[src/rtl/floor_request_scheduler.sv]
// -----------------------------------------------------------------------------
// floor_request_scheduler
//
// Upstream stage of the elevator controller. Latches call-button presses for
// every floor and runs a SCAN (up/down sweep) policy to pick the next target
// floor for the elevator core. A request is cleared when the core reports
// arrival at the commanded floor.
//
// Optional build macro: SERVED_COUNT_EN
//   When defined, adds served_count[7:0], a wrapping count of arrival clears.
//
// Ports:
//   clk           divided system clock, rising-edge logic
//   rst           synchronous, active-high reset
//   stop          freeze FSM, dwell counter, target and dir; requests still latch
//   btn           call buttons, one per floor, level, synchronous to clk
//   cur_floor     current floor reported by the elevator core
//   target        floor requested from the elevator core
//   target_valid  high while motion toward target is being commanded
//   pending       latched, unserved requests (bit i = floor i)
//   dir           sweep direction, 1 = up, 0 = down
//   served_count  (SERVED_COUNT_EN only) number of served requests, wraps
// -----------------------------------------------------------------------------
module floor_request_scheduler #(
    parameter int FLOOR_W      = 2,
    parameter int DWELL_CYCLES = 4
) (
    input  logic                    clk,
    input  logic                    rst,
    input  logic                    stop,
    input  logic [2**FLOOR_W-1:0]   btn,
    input  logic [FLOOR_W-1:0]      cur_floor,
    output logic [FLOOR_W-1:0]      target,
    output logic                    target_valid,
    output logic [2**FLOOR_W-1:0]   pending,
    output logic                    dir
`ifdef SERVED_COUNT_EN
    ,
    output logic [7:0]              served_count
`endif
);

    localparam int NUM_FLOORS = 2**FLOOR_W;
    localparam logic [3:0] DWELL_RELOAD = 4'(DWELL_CYCLES - 1);

    typedef enum logic [1:0] {
        ST_IDLE        = 2'd0,
        ST_MOVING_UP   = 2'd1,
        ST_MOVING_DOWN = 2'd2,
        ST_DWELL       = 2'd3
    } state_t;

    // Index of the lowest set bit; zero when the mask is empty.
    function automatic logic [FLOOR_W-1:0] lowest_set(input logic [NUM_FLOORS-1:0] m);
        logic [FLOOR_W-1:0] idx;
        idx = {FLOOR_W{1'b0}};
        for (int i = NUM_FLOORS - 1; i >= 0; i--) begin
            if (m[i]) begin
                idx = FLOOR_W'(i);
            end else begin
                idx = idx;
            end
        end
        return idx;
    endfunction

    // Index of the highest set bit; zero when the mask is empty.
    function automatic logic [FLOOR_W-1:0] highest_set(input logic [NUM_FLOORS-1:0] m);
        logic [FLOOR_W-1:0] idx;
        idx = {FLOOR_W{1'b0}};
        for (int i = 0; i < NUM_FLOORS; i++) begin
            if (m[i]) begin
                idx = FLOOR_W'(i);
            end else begin
                idx = idx;
            end
        end
        return idx;
    endfunction

    state_t                  state_q, state_d;
    logic [NUM_FLOORS-1:0]   pending_q, pending_d;
    logic [NUM_FLOORS-1:0]   btn_q, btn_d;
    logic [FLOOR_W-1:0]      target_q, target_d;
    logic                    target_valid_q, target_valid_d;
    logic                    dir_q, dir_d;
    logic [3:0]              dwell_cnt_q, dwell_cnt_d;
`ifdef SERVED_COUNT_EN
    logic [7:0]              served_count_q, served_count_d;
`endif

    logic [NUM_FLOORS-1:0]   above_s, below_s, cur_onehot_s;
    logic [NUM_FLOORS-1:0]   up_between_s, down_between_s;
    logic [NUM_FLOORS-1:0]   btn_edge_s, set_mask_s, clear_mask_s;
    logic                    moving_s, arrive_s, cur_press_s;
    state_t                  dec_state_s;
    logic [FLOOR_W-1:0]      dec_target_s;
    logic                    dec_dir_s;

    // Floor position masks relative to cur_floor and the active target.
    always_comb begin
        above_s        = {NUM_FLOORS{1'b0}};
        below_s        = {NUM_FLOORS{1'b0}};
        cur_onehot_s   = {NUM_FLOORS{1'b0}};
        up_between_s   = {NUM_FLOORS{1'b0}};
        down_between_s = {NUM_FLOORS{1'b0}};
        for (int i = 0; i < NUM_FLOORS; i++) begin
            above_s[i]        = (FLOOR_W'(i) > cur_floor);
            below_s[i]        = (FLOOR_W'(i) < cur_floor);
            cur_onehot_s[i]   = (FLOOR_W'(i) == cur_floor);
            up_between_s[i]   = (FLOOR_W'(i) > cur_floor) && (FLOOR_W'(i) < target_q);
            down_between_s[i] = (FLOOR_W'(i) < cur_floor) && (FLOOR_W'(i) > target_q);
        end
    end

    // SCAN decision: keep sweeping in dir while requests remain ahead,
    // otherwise reverse. A request left only at the current floor is served
    // by targeting the current floor, so it clears on the next cycle instead
    // of leaving the FSM stuck with a nonzero pending mask.
    always_comb begin
        dec_state_s  = ST_IDLE;
        dec_target_s = target_q;
        dec_dir_s    = dir_q;
        if (pending_q == {NUM_FLOORS{1'b0}}) begin
            dec_state_s = ST_IDLE;
        end else if (dir_q) begin
            if (|(pending_q & above_s)) begin
                dec_state_s  = ST_MOVING_UP;
                dec_target_s = lowest_set(pending_q & above_s);
            end else if (|(pending_q & below_s)) begin
                dec_state_s  = ST_MOVING_DOWN;
                dec_target_s = highest_set(pending_q & below_s);
                dec_dir_s    = 1'b0;
            end else begin
                dec_state_s  = ST_MOVING_UP;
                dec_target_s = cur_floor;
            end
        end else begin
            if (|(pending_q & below_s)) begin
                dec_state_s  = ST_MOVING_DOWN;
                dec_target_s = highest_set(pending_q & below_s);
            end else if (|(pending_q & above_s)) begin
                dec_state_s  = ST_MOVING_UP;
                dec_target_s = lowest_set(pending_q & above_s);
                dec_dir_s    = 1'b1;
            end else begin
                dec_state_s  = ST_MOVING_DOWN;
                dec_target_s = cur_floor;
            end
        end
    end

    // Request capture and arrival clearing. A press of the floor the car is
    // sitting at (idle, dwelling, or arriving this cycle) is not latched.
    always_comb begin
        btn_d       = btn;
        btn_edge_s  = btn & ~btn_q;
        moving_s    = (state_q == ST_MOVING_UP) || (state_q == ST_MOVING_DOWN);
        arrive_s    = moving_s && (cur_floor == target_q) && !stop;
        cur_press_s = |(btn_edge_s & cur_onehot_s);
        if (!moving_s || arrive_s) begin
            set_mask_s = btn_edge_s & ~cur_onehot_s;
        end else begin
            set_mask_s = btn_edge_s;
        end
        if (arrive_s) begin
            clear_mask_s = cur_onehot_s;
        end else begin
            clear_mask_s = {NUM_FLOORS{1'b0}};
        end
        pending_d = (pending_q | set_mask_s) & ~clear_mask_s;
    end

    // Next-state logic for the sweep FSM, target, direction and dwell timer.
    always_comb begin
        state_d     = state_q;
        target_d    = target_q;
        dir_d       = dir_q;
        dwell_cnt_d = dwell_cnt_q;
        if (stop) begin
            state_d = state_q;
        end else begin
            case (state_q)
                ST_IDLE: begin
                    state_d  = dec_state_s;
                    target_d = dec_target_s;
                    dir_d    = dec_dir_s;
                end
                ST_MOVING_UP: begin
                    if (arrive_s) begin
                        state_d     = ST_DWELL;
                        dwell_cnt_d = DWELL_RELOAD;
                    end else if (|(pending_q & up_between_s)) begin
                        target_d = lowest_set(pending_q & up_between_s);
                    end else begin
                        target_d = target_q;
                    end
                end
                ST_MOVING_DOWN: begin
                    if (arrive_s) begin
                        state_d     = ST_DWELL;
                        dwell_cnt_d = DWELL_RELOAD;
                    end else if (|(pending_q & down_between_s)) begin
                        target_d = highest_set(pending_q & down_between_s);
                    end else begin
                        target_d = target_q;
                    end
                end
                ST_DWELL: begin
                    // A fresh press at this floor keeps the doors open longer.
                    if (cur_press_s) begin
                        dwell_cnt_d = DWELL_RELOAD;
                    end else if (dwell_cnt_q == 4'd0) begin
                        state_d  = dec_state_s;
                        target_d = dec_target_s;
                        dir_d    = dec_dir_s;
                    end else begin
                        dwell_cnt_d = dwell_cnt_q - 4'd1;
                    end
                end
                default: begin
                    state_d = ST_IDLE;
                end
            endcase
        end
        target_valid_d = (state_d == ST_MOVING_UP) || (state_d == ST_MOVING_DOWN);
    end

`ifdef SERVED_COUNT_EN
    // Wrapping count of served requests.
    always_comb begin
        if (arrive_s) begin
            served_count_d = served_count_q + 8'd1;
        end else begin
            served_count_d = served_count_q;
        end
    end
`endif

    // State register with synchronous reset.
    always_ff @(posedge clk) begin
        if (rst) begin
            state_q        <= ST_IDLE;
            pending_q      <= {NUM_FLOORS{1'b0}};
            btn_q          <= {NUM_FLOORS{1'b0}};
            target_q       <= {FLOOR_W{1'b0}};
            target_valid_q <= 1'b0;
            dir_q          <= 1'b1;
            dwell_cnt_q    <= 4'd0;
`ifdef SERVED_COUNT_EN
            served_count_q <= 8'd0;
`endif
        end else begin
            state_q        <= state_d;
            pending_q      <= pending_d;
            btn_q          <= btn_d;
            target_q       <= target_d;
            target_valid_q <= target_valid_d;
            dir_q          <= dir_d;
            dwell_cnt_q    <= dwell_cnt_d;
`ifdef SERVED_COUNT_EN
            served_count_q <= served_count_d;
`endif
        end
    end

    assign target       = target_q;
    assign target_valid = target_valid_q;
    assign pending      = pending_q;
    assign dir          = dir_q;
`ifdef SERVED_COUNT_EN
    assign served_count = served_count_q;
`endif

endmodule

[config.mk]
export PLATFORM = ihp-sg13g2
export DESIGN_NAME = floor_request_scheduler
export DESIGN_NICKNAME = d
export VERILOG_FILES = /design/src/rtl/floor_request_scheduler.sv
export SDC_FILE = /design/constraint.sdc
export NUM_CORES = 1
export LEC_CHECK = 0
export BUFFER_PORTS_ARGS = -buffer_cell sg13g2_buf_2
export CAP_MARGIN = 10
export CORE_MARGIN = 20
export CORE_UTILIZATION = 55
export DETAILED_ROUTE_END_ITERATION = 12
export GPL_TIMING_DRIVEN = 0
export PLACE_DENSITY = 0.81
export SETUP_SLACK_MARGIN = 0.5
export SLEW_MARGIN = 20
export SYNTH_ARGS = -nofsm -noshare
export SYNTH_HDL_FRONTEND = slang
export SYNTH_SLANG_ARGS = --single-unit
export TNS_END_PERCENT = 20
[constraint.sdc]
create_clock -name clk -period 1.65 [get_ports clk]
set_input_delay 0.165 -clock clk [delete_from_list [all_inputs] [get_ports clk]]
set_output_delay 0.165 -clock clk [all_outputs]
set_load 0.01 [all_outputs]
Word-level counts from Yosys, hierarchy flattened --
Index checks and enable logic that the tools add are counted.
Storage, ports and cells: flip-flop bits (word level) 18, bits of input ports 9, output and inout bits 8, word-level logic and storage cells 127
Cells by class: $add $sub $neg 1, order comparisons 10, equal/unequal tests 17, multiplexer cells 53, bitwise gates (word level) 13, reduce and logical (&&, ||, !) cells 26
Operators by type and width (count):
- two-way mux 2 bit | 34
- AND 4 bit | 5
- two-way mux 4 bit | 5
- OR reduction 4 bit | 5
- AND 4 x 3 -> 4 bit | 3
- inverter 4 bit | 3
- two-way mux 1 bit | 10
- zero test 4 bit | 2
- inequality test 2 bit (second input constant) | 4
- case mux 2 bit (4 select lines) | 1
- case mux 4 bit (2 select lines) | 1
- AND reduction 4 bit | 2
- AND reduction 7 bit | 1
- equality test 2 bit (second input constant) | 3
- greater-than comparator 2 bit (first input constant) | 3
- logical AND 1 bit | 6
- less-than comparator 1 x 2 -> 1 bit (first input constant) | 3
- inequality test 2 x 1 -> 1 bit (second input constant) | 3
- case mux 2 bit (3 select lines) | 1
- equality test 2 x 1 -> 1 bit (second input constant) | 2
- equality test 2 bit (first input constant) | 2
- greater-than comparator 1 x 2 -> 1 bit (first input constant) | 2
- zero test 2 bit | 2
- less-than comparator 2 bit (first input constant) | 2
- 11 further kinds | 15

Logic depth before layout (Yosys ltp) --
Gate-level depths: netlist (run 1).
word-level depth 13, gate-level depth with buffers 9, mapped depth without buffers 7

Worst setup path before layout (run 1) --
No wires, ideal clock.
path type register to register, start reg pending_q[1] (netlist: pending[1]), end reg target_valid_q (netlist: target_valid), data arrival time 1.107 ns, required time 1.528 ns, slack 0.421 ns, cell stages (with the launch flop) 10, path buffers 2, clock period less this slack 1.229 ns, cell sequence dfrbpq_1 > buf_4 > nand2b_1 > a221oi_1 > buf_2 > o21ai_1 > a221oi_1 > o21ai_1 > xor2_1 > nor2_1
Between the ends: cells in the longest elaborated chain, start to end 12, elaborated cells on any way between the ends 18
Ends and longest elaborated chain:
- from (decl) | line 82 | logic [NUM_FLOORS-1:0] pending_q, pending_d;
- from (signal assigned) | line 244 | pending_q <= {NUM_FLOORS{1'b0}};
- from (signal assigned) | line 255 | pending_q <= pending_d;
- AND 4 bit / AND 4 x 3 -> 4 bit (equally long branches)
- OR reduction 4 bit, on equally long branches
- two-way mux 2 bit, on equally long branches | line 142, 130
- two-way mux 2 bit, on equally long branches | line 139, 127
- two-way mux 2 bit | line 126 | end else if (dir_q) begin
- two-way mux 2 bit * | line 124 | if (pending_q == {NUM_FLOORS{1'b0}}) begin
- two-way mux 2 bit | line 213 | end else if (dwell_cnt_q == 4'd0) begin
- two-way mux 2 bit | line 211 | if (cur_press_s) begin
- case mux 2 bit (3 select lines) * | line 183 | case (state_q)
- two-way mux 2 bit * | line 180 | if (stop) begin
- equality test 2 x 1 -> 1 bit / equality test 2 bit (equally long branches) | line 226 | target_valid_d = (state_d == ST_MOVING_UP) || (state_d == ST_MOVING_DOWN);
- logical OR 1 bit * | line 226
- to (signal assigned) | line 258 | target_valid_q <= target_valid_d;
- to (decl) | line 85 | logic target_valid_q, target_valid_d;
Every way passes the cells marked *; elsewhere a longest branch is shown, timed or not. A chain may end at the register's enable or synchronous reset.

Worst setup path in the final report (run 1) --
Ends and elaborated chain as after synthesis.

==> impl_metrics.ini, run 1 <==
[power_and_ir_drop]
seqPwrFrac_pct = 54.1
p_total_w = 0.001285
power_density_nw_per_um2 = 436.0
switching_share_pct = 27.23
vdd_ir_drop_max_uv = 4744
internal_power_w = 0.0009354
switchingPower_w = 0.0003500
pwr-share-clk_pct = 13.4
p_leak_nw = 80.97
comb_power_share_pct = 32.5

[sta]
fin_skew_ps = 13.11
maxSlewHeadroom_pct = 90.69
drv_slew = 0
final.setup.tns_ps = 0
worstMarginPinSlew_ps = 233.4
fin_crit_ps = 1410
fmax_mhz = 709.2
final-setup-viol-count = 0
rsz0062_at_grt = yes
drv_fanout = 0
finalCritPeriodShare_pct = 85.46
hold_viol = 0

[final_layout]
fill_cells = 166
layout_common_cells = 27 x buf_2, 19 x buf_1, 18 x tiehi
final_nets = 232
final_core_util_pct = 75.79
fin_cells = 224
fin_area_sq_um = 2948
final_common_cell = buf_2
multi_input_area_sq_um = 1265
drive_above_1_share_pct = 20.54
diodes = 0
syn_to_final_growth_pct = 28.26
regArea_sq_um = 890.9

[status]
status = finished, final reports clean

[route]
dr_wl_metal4_microns = 542
metal3_length_microns = 1974
ant_nets = 0
wl_metal2_microns = 2398
drt_pass1_iterations = 4
wl_per_cell_microns = 21.94
drc = 0
drt_first_iter_violations = 116
wirelength_microns = 4915
num_vias = 1406
via_per_inst = 6.277

[placement]
io_buffer_count = 16
hpwl_microns = 3427
gp_congestion = 0.4929
placed_area_sq_um = 2622
place_inst = 197

[critical_path]
setup.worst_path.start = pending[1]
r2r_end = target_valid
end_kind = flop
start_kind = flop
reg2reg_depth = 9
cp-endpoint = target_valid
r2r_setup_slack_ps = 240
worstPathArrival_ps = 1480
cp.required_ps = 1720
critPathMaxFanout = 5
reg2reg_from = pending[1]
crit_type = flop to flop

[logic_synthesis]
synth_warnings = 1
synth_area_sq_um = 2299
yosys.area.top_type = dfrbpq_1
synth.avg_cell_area_sq_um = 14.55
synthFlopType = dfrbpq_1
ys_seq_area_share_pct = 38.36
synthDominantCellAreaShare_pct = 38.36
ys_ff_latch = 18
synth.area.top_cells = dfrbpq_1 38%, a221oi_1 6.3%, o21ai_1 6.3%
synthCells = 158
synth_cell_types = 31

[hold_path]
min_path_type = input port to flop

[floorplanning]
start_util_pct = 59.10
ios = 17
dieWidth_microns = 104.7
die_area_sq_um = 10950
die_y_microns = 104.7
tap_cells = 0
core_sq_um = 3890
rows = 16

[global_routing]
grt_pass1_wl_microns = 7768
antenna_found_initial = 0
grt_usage_pct = 6.478
grt_overflow = 0
grt_max_degree = 9
grt_pass1_vias = 1278

[clocking]
numCtsBuffers = 5
cts_hold_repair.buffers = 0
cts_root_buf = buf_2
tritoncts = done
cts.path.max_buffers = 2
htree_levels = 2
path_clk_slew_ps = 60
cts_sinks = 18
clk_latency_ps = 200

[job]
cap_viol_max_count = 0
-- layer usage --
| layer | vias up | global-route usage (%) | share of wire [%] |
|---|---|---|---|
| Metal5 | - | 0 | 0 |
| Metal4 | 0 | 0.1818 | 11 |
| Metal3 | 103 | 9.277 | 40 |
| Metal2 | 614 | 17.64 | 49 |
| Metal1 | 689 | - | - |
-- state kept, by name, indices dropped and copies added (netlist names) --
signal	count
btn_q	4
pending	4
dir	1
dwell_cnt_q	4
target_valid	1
state_q	2
target	2
-- cell families (layout without fill, tap and decap cells) --
group                     Yosys count  in the layout  share of synthesized area [%]
AOI/OAI and AO/OA                  54             54                          25.25
xor gates and xnor gates            5              5                          3.157
buffers and inverters              17             66                          7.341
DFF                                18             18                          38.36
muxes                               1              1                          1.658
other                               1             18                         0.3157
and+or+nand+nor                    62             62                          23.92
-- cells in the mapped netlist (all sizes together), types with 2 or more instances --
master,count
nor2b,10
a21oi,15
and2,7
nor2,15
nor4,2
nand2b,9
a21o,7
inv,11
dfrbpq,18
nand2,6
o21ai,16
a22oi,6
buf,6
nor3,6
xor2,4
a221oi,10
nand3,2
-- worst min path at each step --
stage | depth (start not counted) | end | startpoint
after detailed placement | 2 | dwell_cnt_q[3] | dwell_cnt_q[3]
after global placement | 2 | dwell_cnt_q[3] | dwell_cnt_q[3]
after global routing | 2 | btn_q[3] | btn[3]
after floorplan | 1 | pending[0] | rst
final | 2 | btn_q[0] | btn[0]
after CTS | 2 | btn_q[1] | btn[1]
-- power by group through the flow --
stage / sequential (W) / clock (W) / combinational [W]
final: 0.000696 / 0.000172 / 0.000418
after global routing: 0.000698 / 0.000197 / 0.000456
after detailed placement: 0.000700 / 0 / 0.000327
after floorplan: 0.000702 / 0 / 0.000228
after global placement: 0.000702 / 0 / 0.000308
after CTS: 0.000691 / 0.000177 / 0.000354
-- repair_timing --
item                                    4_1_cts  5_1_grt
resized for setup                             4       19
endpoints found under the setup margin       10       13
setup buffers                                 8       11
cloned                                        0        0
hold endpoints to repair                      0        0
pin swaps                                     7        9
-- through the flow --
step	setup WS [ps]	hold slack [ps]
finish	239.9	122.9
CTS	257.3	116.1
global route	80.01	94.73
detailed placement	78.03	293.9
floorplan	474.2	220.8
global placement	256.0	278.0
-- worst max-delay path, stage by stage (launching register included) --
cell      delay [ps]
dfrbpq_2         200
buf_8             80
buf_16            70
nor4_1           230
nand2b_1         170
a21oi_1           60
a221oi_1         160
o21ai_1          140
xor2_1           120
nor2_1            60
-- layout make-up --
class / count / share of cell area (%)
buffer: 6 / 4.000
clock buffer: 6 / 1.785
clock inverter: 2 / 0.3692
inverter: 11 / 2.031
multi-input combinational: 122 / 42.89
sequential: 18 / 30.22
tie: 18 / 4.431
timing repair buffer: 41 / 14.28
Power figures use the tool's default switching activity.
==> run 2: changes to the inputs <==
Settings changed: ABC_AREA from default to 1, CAP_MARGIN 10 to 20.
==> impl_metrics.ini, run 2 <==
[sta]
fin_skew_ps = 8.044
drv_slew = 0
finalCritPeriodShare_pct = 68.37
maxSlewHeadroom_pct = 93.56
fin_crit_ps = 1128
final-setup-viol-count = 0
worstMarginPinSlew_ps = 161.4
fmax_mhz = 886.4
drv_fanout = 0
worst_hold_slack_ps = 133.2
hold_viol = 0
final.setup.tns_ps = 0
rsz0062_at_grt = yes

[power_and_ir_drop]
p_leak_nw = 80.81
p_total_w = 0.001101
power_density_nw_per_um2 = 399.8
vdd_ir_drop_max_uv = 4815

[final_layout]
fill_cells = 204
diodes = 0
regArea_sq_um = 890.9
drive_above_1_share_pct = 21.90
final_common_cell = nand2_1
multi_input_area_sq_um = 1250
syn_to_final_growth_pct = 19.72
fin_cells = 242
layout_common_cells = 40 x nand2_1, 27 x inv_1, 25 x nor2_1
final_nets = 251
fin_area_sq_um = 2754

[logic_synthesis]
synth.avg_cell_area_sq_um = 12.24
ys_ff_latch = 18
ys_seq_area_share_pct = 38.33
synth_warnings = 1
synth_area_sq_um = 2301
yosys.area.top_type = dfrbpq_1
synthFlopType = dfrbpq_1
synth_cell_types = 21
yosysMostFrequentCell = nand2_1
synthCells = 188
synth_top_cells_by_count = 40 x nand2_1, 26 x nor2_1, 25 x inv_1, 18 x dfrbpq_1, 16 x a21oi_1
synthDominantCellAreaShare_pct = 38.33
synth.area.top_cells = dfrbpq_1 38%, nand2_1 13%, nor2_1 8.2%

[global_routing]
grt_pass1_wl_microns = 6710
grt_max_degree = 9
grt_pass1_vias = 1236
grt_usage_pct = 5.442
grt_overflow = 0
antenna_found_initial = 0

[clocking]
tritoncts = done
cts_sinks = 18
numCtsBuffers = 5
htree_levels = 2
cts.path.max_buffers = 2
path_clk_slew_ps = 60
cts_root_buf = buf_2
clk_latency_ps = 190
cts_hold_repair.buffers = 0

[status]
status = finished, final reports clean

[route]
metal3_length_microns = 1711
wl_metal2_microns = 2250
wirelength_microns = 4045
drc = 0
num_vias = 1276
dr_wl_metal4_microns = 83
drt_first_iter_violations = 62
ant_nets = 0
via_per_inst = 5.273
drt_pass1_iterations = 4
wl_per_cell_microns = 16.71

[job]
cap_viol_max_count = 0

[critical_path]
start_kind = flop
crit_type = flop to flop
crit_chain = inv_1 -> nand2_2 -> nand2_2 -> inv_1 -> nor2_2 -> buf_1 -> nor3_2 -> nand2_2 -> buf_1 -> nand2_1 -> a21oi_1
worstPathArrival_ps = 1190
end_kind = flop
cp.buffers_inverters = 4
crit_family = simple AND/OR/NAND/NOR gates
crit_slowest_cell = dfrbpq_2
path_common_cell = nand2_2
max_stage_delay_ps = 210
critPathMaxFanout = 5
cp.required_ps = 1720

[placement]
io_buffer_count = 16
gp_congestion = 0.4838
placed_area_sq_um = 2576
hpwl_microns = 3186
place_inst = 222

[floorplanning]
die_y_microns = 104.7
dieWidth_microns = 104.7
rows = 16
core_sq_um = 3890
start_util_pct = 59.14
ios = 17
die_area_sq_um = 10960
tap_cells = 0

[hold_path]
min_path_type = input port to flop
## run 2: cell types whose count changed after synthesis, sizes merged, moves of 3 or more
cell,change
nand2,+41
inv,+18
nor2,+17
a221oi,-10
o21ai,-9
a21o,-7
and2,-7
nor2b,-7
nor3,+7
nand3,+6
buf,-5
nand2b,-5
a22oi,-4
a21oi,+3
## run 2: final timing paths
kind	start	to	slack, ps	cells after the start
max	state_q[0]	dwell_cnt_q[0]	520	11
min	btn[1]	btn_q[1]	130	3
max reg2reg	state_q[0]	dwell_cnt_q[0]	520	11
min reg2reg	dwell_cnt_q[3]	dwell_cnt_q[3]	290	2
## run 2: where the power goes
group          total (W)  switching, W  internal (W)
logic           0.000274      0.000163      0.000111
clock network   0.000160     0.0000960     0.0000639
registers       0.000667     0.0000261      0.000641
## run 2: final cells by class
| type | instances | area share, % |
|---|---|---|
| Multi-Input combinational cell | 139 | 45.39 |
| Tie cell | 18 | 4.743 |
| Timing Repair Buffer | 30 | 9.223 |
| Clock buffer | 5 | 1.647 |
| Sequential cell | 18 | 32.35 |
| Buffer | 1 | 0.2635 |
| Inverter | 29 | 5.995 |
| Clock inverter | 2 | 0.3953 |
## run 2: worst register-to-register path, stage delays in order, from the launching register on
cell and delay (ps):
dfrbpq_2 210, inv_1 50, nand2_2 60, nand2_2 100
inv_1 80, nor2_2 50, buf_1 90, nor3_2 80
nand2_2 90, buf_1 90, nand2_1 40, a21oi_1 60
## run 2: logic make-up after synthesis
group / after synthesis / share of synthesized area (%)
and+or+nand+nor: 109 / 40.70
other: 1 / 0.3155
DFF: 18 / 38.33
buffers and inverters: 30 / 7.492
xor gates and xnor gates: 3 / 1.893
AOI/OAI and AO/OA: 27 / 11.27
## run 2: layer usage
layer   vias up  global-route usage, %  share of wire [%]
Metal1      697                      -                  -
Metal2      552                  13.91                 56
Metal3       27                  8.573                 42
Metal4        0                      0                2.1
Metal5        -                      0                  0
## run 2: through the flow
step / utilization, % / setup WS (ps)
floorplan: - / 663.5
global placement: 66.04 / 486.8
detailed placement: 66.23 / 459.0
CTS: 68.24 / 514.5
global route: 70.80 / 422.9
finish: 70.80 / 521.9
## run 2: what timing repair did
| action | 4_1_cts | 5_1_grt |
|---|---|---|
| setup buffers | 2 | 11 |
| endpoints found under the setup margin | 2 | 10 |
| gates resized for setup | 0 | 7 |
| pin swaps | 1 | 6 |
==> run 3: changes to the inputs <==
Settings changed: CORE_UTILIZATION 55 to 52, PLACE_DENSITY 0.81 to 0.8.
Clock period 1.65 ns to 0.95 ns, I/O delays scaled along.
==> impl_metrics.ini, run 3 (synthesis gave the netlist of run 2 again) <==
[sta]
fmax_mhz = 903.3
rsz0062_at_grt = yes
worst_hold_slack_ps = 47.67
drv_fanout = 0
fin_skew_ps = 11.81
fin_crit_ps = 1107
final-setup-viol-count = 14
maxSlewHeadroom_pct = 92.73
worstMarginPinSlew_ps = 182.2
finalCritPeriodShare_pct = 116.5
final.setup.tns_ps = -1090
finalWorstSetupSlack_ps = -157.0
hold_viol = 0
drv_slew = 0

[route]
num_vias = 1342
ant_nets = 0
wl_metal2_microns = 2494
drt_first_iter_violations = 59
wl_per_cell_microns = 17.74
wirelength_microns = 4542
drt_pass1_iterations = 4
dr_wl_metal4_microns = 214
metal3_length_microns = 1832
drc = 0
via_per_inst = 5.242

[floorplanning]
rows = 16
tap_cells = 0
ios = 17
die_area_sq_um = 11350
core_sq_um = 4006
dieWidth_microns = 106.5
start_util_pct = 57.43
die_y_microns = 106.5

[global_routing]
antenna_found_initial = 0
grt_max_degree = 9
grt_pass1_vias = 1254
grt_pass1_wl_microns = 7070
grt_usage_pct = 5.835
grt_overflow = 0

[placement]
hpwl_microns = 3232
io_buffer_count = 16
gp_congestion = 0.4732
placed_area_sq_um = 2596
place_inst = 222

[clocking]
htree_levels = 2
cts_root_buf = buf_2
cts_sinks = 18
tritoncts = done
clk_latency_ps = 200
path_clk_slew_ps = 60
cts.path.max_buffers = 2
numCtsBuffers = 5

[final_layout]
multi_input_area_sq_um = 1332
layout_common_cells = 28 x nand2_1, 24 x inv_1, 24 x buf_1
regArea_sq_um = 901.8
final_common_cell = nand2_1
drive_above_1_share_pct = 33.59
fill_cells = 186
diodes = 0
fin_area_sq_um = 3032
fin_cells = 256
syn_to_final_growth_pct = 31.78
final_core_util_pct = 75.68
final_nets = 264

[critical_path]
crit_type = flop to flop
critPathMaxFanout = 3
cp.required_ps = 1040
worstPathArrival_ps = 1200
end_kind = flop
start_kind = flop

[status]
status = complete, but fails checks
violations = setup timing

[hold_path]
min_path_type = input port to flop

[power_and_ir_drop]
vdd_ir_drop_max_uv = 4228
power_density_nw_per_um2 = 683.7
p_leak_nw = 79.54

[job]
cap_viol_max_count = 0
run 3: area by class of cell:
type                            count  share of cell area (%)
Buffer                              1                  0.2394
Clock buffer                        6                   1.735
Clock inverter                      2                  0.3591
Inverter                           29                   5.745
Multi-Input combinational cell    139                   43.93
Sequential cell                    18                   29.74
Tie cell                           18                   4.309
Timing Repair Buffer               43                   13.94
run 3: what timing repair did:
action                                 in CTS  in global routing
hold buffers                                0                  0
pin swaps                                  15                 14
setup endpoints to repair                  22                 25
gates resized for setup                    19                 18
setup buffers                              23                  3
endpoints found under the hold margin       0                  0
run 3: metrics by stage:
stage | setup WS (ps) | total power (W)
6_report | -157.0 | 0.002073
3_3_place_gp | -149.7 | 0.001594
2_1_floorplan | -17.39 | 0.001486
3_5_place_dp | -171.7 | 0.001611
4_1_cts | -89.65 | 0.002017
5_1_grt | -231.6 | 0.002189
run 3: worst paths after layout:
kind,start,end,slack (ps),cells past startpoint
max reg2reg,target[1],target[1],-160,8
min reg2reg,dwell_cnt_q[3],dwell_cnt_q[3],310,2
max,target[1],target[1],-160,8
min,btn[3],btn_q[3],50,3
run 3: power by group:
| part | internal [W] | switching [W] |
|---|---|---|
| combinational | 0.000269 | 0.000341 |
| clock | 0.000123 | 0.000178 |
| sequential | 0.00112 | 0.0000417 |
| total | 0.00151 | 0.000561 |
run 3: per-layer routing:
metal	up-vias	part of all wire, %	GRT usage (%)
Metal5	-	0	0
Metal2	573	55	15.46
Metal1	723	-	-
Metal4	0	4.7	0.2627
Metal3	46	40	8.555
run 3: critical path: stages (launching register included):
cell and delay, ps:
dfrbpq_2 210, xor2_1 160, nor3_2 80, nor2_2 110, nor2_2 60, nor3_2 140, nand3_1 100, nor2_1 90
nor2_2 50
